===== config.mk =====
export PLATFORM = asap7
export DESIGN_NAME = tt_sweeper_flat
export DESIGN_NICKNAME = d
export VERILOG_FILES = /design/src/rtl/tt_sweeper_if.sv /design/src/rtl/tt_sweeper.sv /design/src/flat_wrapper.sv
export SDC_FILE = /design/constraint.sdc
export NUM_CORES = 1
export LEC_CHECK = 0
export BUFFER_PORTS_ARGS = -buffer_cell BUFx2_ASAP7_75t_R
export CAP_MARGIN = 30
export CORE_ASPECT_RATIO = 1.4
export CORE_MARGIN = 3
export CORE_UTILIZATION = 40
export CORNER = BC
export CTS_BUF_LIST = BUFx4_ASAP7_75t_R
export CTS_CLUSTER_DIAMETER = 30
export DETAILED_ROUTE_END_ITERATION = 8
export SYNTH_ARGS = -nofsm -noshare
export SYNTH_HDL_FRONTEND = slang
export SYNTH_SLANG_ARGS = --single-unit

===== constraint.sdc =====
# times in ps, capacitances in fF
create_clock -name clk -period 195 [get_ports clk]
set_clock_uncertainty 20 [all_clocks]
set_input_delay 0 -clock clk [delete_from_list [all_inputs] [get_ports clk]]
set_output_delay 0 -clock clk [all_outputs]
set_load 1 [all_outputs]

===== src/rtl/tt_sweeper_if.sv =====
// tt_sweeper_if: sweep control, DUT stimulus/response and captured truth table.
// The sig signal is present only when TT_SWEEPER_SIG_EN is defined.
interface tt_sweeper_if #(
  parameter int N_IN  = 2,
  parameter int N_OUT = 8
);
  localparam int TT_W = N_OUT * (1 << N_IN);

  logic              start;
  logic [N_IN-1:0]   x;
  logic [N_OUT-1:0]  f;
  logic              busy;
  logic              done;
  logic [TT_W-1:0]   tt;
  logic              tt_valid;
`ifdef TT_SWEEPER_SIG_EN
  logic [15:0]       sig;

  modport master (output start, f, input x, busy, done, tt, tt_valid, sig);
  modport slave  (input start, f, output x, busy, done, tt, tt_valid, sig);
`else
  modport master (output start, f, input x, busy, done, tt, tt_valid);
  modport slave  (input start, f, output x, busy, done, tt, tt_valid);
`endif
endinterface


===== src/rtl/tt_sweeper.sv =====
// tt_sweeper: drives every input vector of a combinational DUT in turn, waits
// SETTLE cycles per vector, and captures the DUT outputs into a truth table.
// Optional feature macro: TT_SWEEPER_SIG_EN adds a 16-bit MISR signature
// (CRC-16-CCITT shift, MSB first, seeded 16'hFFFF) over the captured outputs.
module tt_sweeper #(
  parameter int N_IN   = 2,
  parameter int N_OUT  = 8,
  parameter int SETTLE = 1
) (
  input  logic         clk,
  input  logic         rst,
  tt_sweeper_if.slave  bus
);
  localparam int unsigned N_VEC = 1 << N_IN;
  localparam int          TT_W  = N_OUT * (1 << N_IN);
  localparam logic [3:0]  SETTLE_LAST = (SETTLE == 0) ? 4'd0 : 4'(SETTLE - 1);
  localparam logic [N_IN-1:0] V_LAST = '1;

  typedef enum logic [1:0] {
    ST_IDLE,
    ST_SETTLE,
    ST_CAPTURE,
    ST_DONE
  } state_t;

  localparam state_t ST_FIRST = (SETTLE == 0) ? ST_CAPTURE : ST_SETTLE;

  state_t          state;
  logic [N_IN-1:0] v;
  logic [N_IN-1:0] x_q;
  logic [3:0]      cnt;
  logic            busy_q;
  logic            done_q;
  logic            tt_valid_q;
  logic [TT_W-1:0] tt_q;

`ifdef TT_SWEEPER_SIG_EN
  logic [15:0] sig_q;

  // One MSB-first shift of x^16+x^12+x^5+1 with no data input.
  function automatic logic [15:0] crc_step(input logic [15:0] s);
    return {s[14:0], 1'b0} ^ (s[15] ? 16'h1021 : 16'h0000);
  endfunction

  assign bus.sig = sig_q;
`endif

  assign bus.x        = x_q;
  assign bus.busy     = busy_q;
  assign bus.done     = done_q;
  assign bus.tt       = tt_q;
  assign bus.tt_valid = tt_valid_q;

  // Sweep sequencer: all outputs registered; done is a one-cycle pulse.
  always_ff @(posedge clk or posedge rst) begin
    if (rst) begin
      state      <= ST_IDLE;
      v          <= '0;
      x_q        <= '0;
      cnt        <= '0;
      busy_q     <= 1'b0;
      done_q     <= 1'b0;
      tt_valid_q <= 1'b0;
      tt_q       <= '0;
`ifdef TT_SWEEPER_SIG_EN
      sig_q      <= '1;
`endif
    end else begin
      done_q <= 1'b0;
      case (state)
        ST_IDLE: begin
          if (bus.start) begin
            v          <= '0;
            cnt        <= '0;
            x_q        <= '0;
            busy_q     <= 1'b1;
            tt_valid_q <= 1'b0;
`ifdef TT_SWEEPER_SIG_EN
            sig_q      <= '1;
`endif
            state      <= ST_FIRST;
          end
        end
        ST_SETTLE: begin
          if (cnt == SETTLE_LAST) begin
            cnt   <= '0;
            state <= ST_CAPTURE;
          end else begin
            cnt <= cnt + 4'd1;
          end
        end
        ST_CAPTURE: begin
          for (int unsigned i = 0; i < N_VEC; i++) begin
            if (v == i[N_IN-1:0]) begin
              tt_q[i*N_OUT +: N_OUT] <= bus.f;
            end
          end
`ifdef TT_SWEEPER_SIG_EN
          sig_q <= crc_step(sig_q) ^ 16'(bus.f);
`endif
          if (v == V_LAST) begin
            x_q        <= '0;
            busy_q     <= 1'b0;
            done_q     <= 1'b1;
            tt_valid_q <= 1'b1;
            state      <= ST_DONE;
          end else begin
            v     <= v + 1'b1;
            x_q   <= v + 1'b1;
            state <= ST_FIRST;
          end
        end
        ST_DONE: begin
          state <= ST_IDLE;
        end
        default: begin
          state <= ST_IDLE;
        end
      endcase
    end
  end
endmodule


===== src/flat_wrapper.sv =====
// flat-port wrapper written by rule: the top's interface ports become plain ports
module tt_sweeper_flat 
#(
  parameter int N_IN   = 2,
  parameter int N_OUT  = 8,
  parameter int SETTLE = 1
)
  (clk, rst, bus_start, bus_f, bus_x, bus_busy, bus_done, bus_tt, bus_tt_valid);
  tt_sweeper_if #(.N_IN(N_IN), .N_OUT(N_OUT)) bus_i ();
  input  logic clk;
  input  logic rst;
  input wire logic [$bits(bus_i.start)-1:0] bus_start;
  input wire logic [$bits(bus_i.f)-1:0] bus_f;
  output wire logic [$bits(bus_i.x)-1:0] bus_x;
  output wire logic [$bits(bus_i.busy)-1:0] bus_busy;
  output wire logic [$bits(bus_i.done)-1:0] bus_done;
  output wire logic [$bits(bus_i.tt)-1:0] bus_tt;
  output wire logic [$bits(bus_i.tt_valid)-1:0] bus_tt_valid;
  assign bus_i.start = bus_start;
  assign bus_i.f = bus_f;
  assign bus_x = bus_i.x;
  assign bus_busy = bus_i.busy;
  assign bus_done = bus_i.done;
  assign bus_tt = bus_i.tt;
  assign bus_tt_valid = bus_i.tt_valid;
  tt_sweeper #(.N_IN(N_IN), .N_OUT(N_OUT), .SETTLE(SETTLE)) u_core (.clk(clk), .rst(rst), .bus(bus_i));
endmodule

======== Word-level counts from Yosys, hierarchy flattened ========
Cells that the tools add are included.
cells by class
  add/sub/neg operators ................... 2
  multipliers ............................. 0
  divide/modulo/power cells ............... 0
  order comparisons ....................... 0
  equality and inequality tests ........... 10
  shift operators ......................... 0
  multiplexer cells ....................... 20
  bitwise operators ....................... 0
  reductions and logical operators ........ 14
operators by type and width
  kind                                                                   count
  2-bit AND reduction                                                    7
  2-bit two-way mux                                                      6
  2-bit equality test, second input constant                             4
  4-bit two-way mux                                                      2
  2-bit case mux with 2 select lines                                     2
  2-bit case mux with 4 select lines                                     1
  4-bit case mux with 2 select lines                                     1
  1-bit two-way mux                                                      6
  3-bit AND reduction                                                    2
  4-bit by 1-bit adder with 4-bit output, second input constant          1
  2-bit by 1-bit equality test with 1-bit output, second input constant  2
  2-bit zero test                                                        2
  4-bit zero test                                                        1
  2-bit by 1-bit != test with 1-bit output, second input constant        2
  2-bit != test, second input constant                                   2
  1-bit case mux with 2 select lines                                     2
  2-bit nonzero test                                                     2
  2-bit by 1-bit adder with 2-bit output, second input constant          1
storage, ports and cells
  register bits after elaboration ......... 45
  bits in latches ......................... 0
  memory bits (writable) .................. 0
  bits in read-only memories .............. 0
  input port bits ......................... 11
  output and inout port bits .............. 37
  word-level logic and storage cells ...... 57
  memories kept ........................... 0

======== Depth between registers and ports, before layout ========
Gate-level depths: netlist (run 1).
  depth in word-level cells ............... 3
  depth in mapped cells ................... 6
  mapped depth without buffers ............ 4

======== Worst setup path before layout (run 1) ========
No wires, ideal clock.
  path type ............................... flip-flop to flip-flop
  start ................................... register u_core.v[0]
  end ..................................... register u_core.tt_q[16], in the netlist u_core.bus.tt[16]
  library setup time ...................... 14.6 ps
  arrival ................................. 147.2 ps
  data required time ...................... 160.4 ps
  path slack .............................. 13.2 ps
  cell stages (with the launch flop) ...... 7
  buffers on the path ..................... 2
  clock period less this slack ............ 181.8 ps
  cells stage by stage .................... DFFASRHQNx1 -> INVx3 -> OR4x1 -> BUFx6f -> BUFx12f -> NAND2x1 -> OA21x2
between the ends
  word-level cells in the longest chain between the ends .. 2
ends and longest elaborated chain
  element                               RTL line           text
  start, declared                       tt_sweeper.sv:29   logic [N_IN-1:0] v;
  start signal, assigned                tt_sweeper.sv:108  v <= v + 1'b1;
  2-bit equality test                   tt_sweeper.sv:94   if (v == i[N_IN-1:0]) begin
  2-bit AND reduction (no source line)  n/a
  end signal, assigned by index         tt_sweeper.sv:95   tt_q[i*N_OUT +: N_OUT] <= bus.f;
  end, declared                         tt_sweeper.sv:35   logic [TT_W-1:0] tt_q;
Every way passes these cells.
A chain may end at the register's enable or synchronous reset.

======== Worst setup path after layout (run 1) ========
  start ................................... register u_core.v[1]
  end ..................................... register u_core.tt_q[12], in the netlist u_core.bus.tt[12]
between the ends
  word-level cells in the longest chain between the ends .. 2
ends and longest elaborated chain
  element                                         RTL line
  2-bit by 1-bit equality test with 1-bit output  tt_sweeper.sv:94
  2-bit AND reduction (no source line)            n/a
Every way passes these cells.

==> metrics, run 1 <==
post-layout net count=348; Yosys cell types=26; ANT nets after route=0; Total GRT Usage=0.0385; DIE AREA=218 um^2; wl on M2=236 um; post_cts resized=0; diodes inserted=0; clk buf depth=2; pwr dens=40100 mW/mm^2; Pins Over Slew Limit=0; CTS clk-pin slew, worst paths=20 ps; via count=2115; most numerous cell in the Yosys netlist=DFFASRHQNx1; worst setup path class=reg -> reg; proportion of layout cells with a drive suffix above 1=0.456; M4 wire length=60 um; Vias/cell=5.13; largest net degree at the start of global routing=34; CP Capture Type=register; post-route cell area=40.8 um^2; Layout area overhead=34.8%; final setup violation count=0; Critical Path RT=205 ps; Mapped Area=30.3 um^2; Post-DP HPWL=503 um; Gate Count Post-Synth=199; die width=13.4 um; final core utilization=0.561; fraction of registers with async set/reset=1.00; violation count after the first detailed-route iteration=45; Top FF cell, synth=DFFASRHQNx1; clock root buffer=BUFx4; Avg WL per Cell=1.63 um; dominant cell type by area after synthesis=DFFASRHQNx1; core area=72.8 um^2; GR Overflow Total=0; slowest stage delay, CP=59 ps; sequential element share of the synthesized area=0.563; FMAX=5170 MHz; Design Power=1.64 mW; Top Ports=48; WHS Path Cells=6; Worst path slowest cell=DFFASRHQNx1; Critical Path Start Type=register; global route hottest layer=M3; vias in the first global route=2062; remaining routing DRC violations=0; TritonCTS Buffers=5; Hold Violations, Final=0; CP Cell Sequence=INVx2, OR4x1, BUFx6f, NAND2x1, OA21x2, BUFx2; M4 Usage GRT=0.0188; TritonCTS clock tree=built; Leak=18.9 nW; FF+latch count, synth=45; initial core utilization=0.416; total negative setup slack=0 ps; Skew-Pair Late Insertion Delay=43 ps; normalized max-slew margin=0.845; top-area cell type share of the netlist area=0.563; Min-Delay Path Class=in -> reg; Die H=16.3 um; maximum VDD drop=6.91 mV; H-tree depth=2; Placed Area=37.0 um^2; Synth Warn #=1; Sink Count=45; status=complete, no violations; RSZ-0062 raised after global routing=false; PortBufs=47; GR M2 Demand/Resource=0.0735; final hold slack=1.21 ps; Tcrit/Tclk final=0.992; GRT M3 Usage=0.0769; Synth area leaders=DFFASRHQNx1 56%, OA21x2 11%, NAND2x1 7.2%; CP max FO=16; row count=37; Total Wirelength=670 um; Avg Cell Area, Syn=0.152 um^2; crit path DAT=204 ps; worst r2r path cells=6; crit path time final=193 ps; Slew @ Worst Pin=49.7 ps; 1st-pass router iterations=4; commonest cells in the netlist=45 x DFFASRHQNx1, 44 x INVx1, 34 x OA21x2, 25 x NAND2x1, 8 x OR2x2; max-cap violation count=0; first-pass GRT wire length=1070 um; gp weighted congestion=0.508; M3 routed WL=321 um
==> cell type report <==
type                    count  area (um^2)
well taps                  74         2.16
fillers                   438         32.0
clock inverters             3        0.219
repair buffers             96         7.32
multi-input cells          96         9.40
flip-flops and latches     45         17.1
tie cells                  45         1.97
inverters                  48         2.20
clock buffers               5        0.510
==> kinds of logic (layout without fill, tap and decap cells) <==
| family | Yosys count | count (layout) | share of synthesized area |
|---|---|---|---|
| AND/OR/NAND/NOR | 44 | 44 | 0.130 |
| AO/OA/AOI/OAI | 51 | 51 | 0.175 |
| flip-flops | 45 | 45 | 0.563 |
| buffers and inverters | 57 | 152 | 0.125 |
| XOR/XNOR | 1 | 1 | 0.00529 |
| other | 1 | 45 | 0.00144 |
==> stage by stage <==
step / setup slack (ps) / cells
after floorplan: 13.2 / 243
after global placement: 16.0 / 361
after detailed placement: 16.1 / 361
after CTS: 4.24 / 412
after global routing: 0.0151 / 412
final: 1.57 / 412
==> power by group <==
| group | internal (mW) | switching (mW) | total, mW | leakage [nW] |
|---|---|---|---|---|
| combinational | 0.435 | 0.336 | 0.771 | 13.1 |
| clock | 0.0694 | 0.115 | 0.184 | 0.527 |
| sequential | 0.572 | 0.109 | 0.680 | 5.30 |
==> metal layers <==
| layer | up-vias | part of all wire |
|---|---|---|
| M2 | 1130 | 0.35 |
| M6 | 0 | 0 |
| M3 | 100 | 0.48 |
| M5 | 2 | 0.078 |
| M1 | 846 | - |
| M7 | - | 0 |
| M4 | 37 | 0.090 |
==> critical path, delay by kind of cell, from the launching register on <==
kind | cells | cell delay [ps]
flip-flops | 1 | 59
buffers and inverters | 3 | 45
AO/OA/AOI/OAI | 1 | 17
AND/OR/NAND/NOR | 2 | 38
==> sequential cells by signal (all words and copies together) (netlist names) <==
name                 flops
u_core.bus.busy          1
u_core.bus.done          1
u_core.bus.tt           32
u_core.bus.tt_valid      1
u_core.bus.x             2
u_core.cnt               4
u_core.state             2
u_core.v                 2
==> cells in the final DEF (no fill, tap or decap), types with 2 or more instances in the layout <==
master and instances:
NAND2x1 25, AOI21x1 2, INVx3 2, OA21x2 34, OR3x1 3, BUFx6f 4
AO21x1 7, OR4x1 3, INVx1 44, INVx2 3, TIEHIx1 45, BUFx2 90
BUFx4 5, OR2x2 8, BUFx3 2, INVx4 2, DFFASRHQNx1 45, AO32x1 5
==> final timing paths <==
path | from | endpoint | slack, ps
min in group asynchronous | rst | u_core.bus.tt[10] | 3
worst min register to register | u_core.cnt[3] | u_core.cnt[3] | 23
max in group asynchronous | rst | u_core.bus.tt[30] | 132
worst min-delay path | bus_f[5] | u_core.bus.tt[21] | 1
worst max register to register | u_core.v[1] | u_core.bus.tt[12] | 2
worst max-delay path | u_core.v[1] | u_core.bus.tt[12] | 2
==> timing repair <==
action                    in CTS  in global routing
hold buffers                  43                  0
setup buffers                  0                  0
hold endpoints to repair      88                  0
Note: power is estimated with default switching activity, not from simulation.
==> run 2: changes to the inputs <==
--- a/config.mk
+++ b/config.mk
@@ -9,11 +9,12 @@
 export CAP_MARGIN = 30
 export CORE_ASPECT_RATIO = 1.4
 export CORE_MARGIN = 3
-export CORE_UTILIZATION = 40
+export CORE_UTILIZATION = 50
 export CORNER = BC
 export CTS_BUF_LIST = BUFx4_ASAP7_75t_R
 export CTS_CLUSTER_DIAMETER = 30
 export DETAILED_ROUTE_END_ITERATION = 8
+export PLACE_DENSITY = 0.78
 export SYNTH_ARGS = -nofsm -noshare
 export SYNTH_HDL_FRONTEND = slang
 export SYNTH_SLANG_ARGS = --single-unit
==> constraint.sdc (replaced) <==
# times in ps, capacitances in fF
create_clock -name clk -period 170 [get_ports clk]
set_clock_uncertainty 20 [all_clocks]
set_input_delay 0 -clock clk [delete_from_list [all_inputs] [get_ports clk]]
set_output_delay 0 -clock clk [all_outputs]
set_load 1 [all_outputs]
==> run 2 against run 1 <==
Combinational power up 28%. Cell count up 2.9%. Cell area grew 4.4%. The run now ends with negative setup slack unresolved. Register-to-register slack got worse by 7 ps. Largest cell class unchanged.
==> metrics, run 2 (synthesis gave the netlist of run 1 again) <==
Reg power frac=0.391; Die H=15.2 um; Min-Delay Path Class=in -> reg; final worst setup slack=-5.25 ps; RSZ-0062 raised after global routing=true; R2R Setup Slk=-5 ps; crit path from=u_core.v[0]; remaining routing DRC violations=0; Avg WL per Cell=1.69 um; WHS Path Cells=6; Total GRT Usage=0.0458; part of the power in combinational logic=0.495; FF-to-FF End=u_core.bus.tt[18]; core area=58.2 um^2; die width=12.6 um; normalized max-slew margin=0.668; H-tree depth=2; crit path time final=175 ps; 1st-pass router iterations=2; diodes inserted=0; Critical Path Start Type=register; violation count after the first detailed-route iteration=86; clk buf depth=2; WHS Endpoint=u_core.bus.tt[21]; maximum VDD drop=8.74 mV; CP Capture Type=register; sw power=0.685 mW; crit path DAT=198 ps; Clk pwr share=0.114; worst r2r path cells=5; most common cell after layout, fill and taps aside=BUFx2; final setup violation count=30; first-pass GRT wire length=1130 um; post-layout net count=368; ANT nets after route=0; Placed Instances=361; initial core utilization=0.520; CTS clk-pin slew, worst paths=23 ps; Layout area overhead=40.7%; final non-filler cell total=424; vias in the first global route=2190; status=complete, but fails checks; final hold slack=0.101 ps; Total Wirelength=716 um; Skew-Pair Late Insertion Delay=44 ps; Critical Path RT=193 ps; final core utilization=0.732; most frequent cells in the layout=97 x BUFx2, 45 x DFFASRHQNx1, 45 x TIEHIx1, 42 x INVx1, 34 x OA21x2; Post-DP HPWL=487 um; Hold Violations, Final=0; Sw Share=0.344; proportion of layout cells with a drive suffix above 1=0.497; GR Overflow Total=0; CP max FO=7; Sink Count=45; max-cap violation count=0; Pins Over Slew Limit=0; total negative setup slack=-69.7 ps; row count=33; Hold Path Origin=bus_f[5]; largest net degree at the start of global routing=44; Top Ports=48; via count=2298; clock root buffer=BUFx4; Leak=21.1 nW; pwr dens=46700 mW/mm^2; worst setup path class=reg -> reg; worst r2r src=u_core.v[0]; FMAX=5710 MHz; violated checks=negative setup slack; Tcrit/Tclk final=1.03; max reg flops=32; PortBufs=47; Vias/cell=5.42; TritonCTS clock tree=built; Design Power=1.99 mW; gp weighted congestion=0.513; internal power=1.31 mW; DIE AREA=191 um^2; Slew @ Worst Pin=106 ps; TritonCTS Buffers=5
## run 2: changes by cell type in the layout (fill, tap and decap cells not counted), sizes merged
cell | previous run | this run
BUF | 101 | 121
## run 2: timing repair
item,4_1_cts,5_1_grt
cloned,1,1
setup buffers,4,1
setup endpoints to repair,33,40
endpoints found under the hold margin,88,0
pin swaps,1,4
gates resized for setup,0,4
hold buffers,48,0
## run 2: worst max-delay path by stage
stage,cells after the start,to
6_report,5,u_core.bus.tt[18]
3_3_place_gp,5,u_core.bus.tt[19]
5_1_grt,5,u_core.bus.tt[18]
4_1_cts,5,u_core.bus.tt[19]
2_1_floorplan,6,u_core.bus.tt[16]
3_5_place_dp,5,u_core.bus.x[1]
## run 2: through the flow
step                setup slack [ps]  instance area, um^2
floorplan                      -10.2                 32.3
global placement                1.96                 37.6
global route                   -8.06                 42.6
finish                         -5.25                 42.6
detailed placement             0.637                 37.6
CTS                            -2.23                 42.3
## run 2: worst max-delay path, cell delays in order, from the launching register on
cell         delay (ps)
DFFASRHQNx1          55
INVx3                 9
OR4x1                31
BUFx2                24
BUFx3                17
OA21x2               16
## run 2: final cells by class
| class | instances | area (um^2) |
|---|---|---|
| sequential | 45 | 17.1 |
| tap | 66 | 1.92 |
| fill | 306 | 15.6 |
| clock buffer | 5 | 0.510 |
| clock inverter | 3 | 0.262 |
| tie | 45 | 1.97 |
| inverter | 48 | 2.23 |
| timing repair buffer | 116 | 9.08 |
| multi-input combinational | 96 | 9.58 |
## run 2: per-layer routing
layer / vias to the layer above / track usage / wire length, um / share of wire
M1: 886 / - / - / -
M2: 1241 / 0.0923 / 250 / 0.35
M3: 138 / 0.0934 / 357 / 0.50
M4: 33 / 0.0173 / 66 / 0.092
M5: 0 / 0.0202 / 42 / 0.059
M6: 0 / 0 / 0 / 0
M7: - / 0 / 0 / 0
## run 2: power by group through the flow
stage               registers, mW  logic, mW  clock network [mW]
floorplan                   0.778      0.658                   0
global placement            0.788      0.906                   0
detailed placement          0.790      0.915                   0
CTS                         0.777      0.976               0.229
global route                0.790       1.05               0.240
finish                      0.779      0.985               0.226
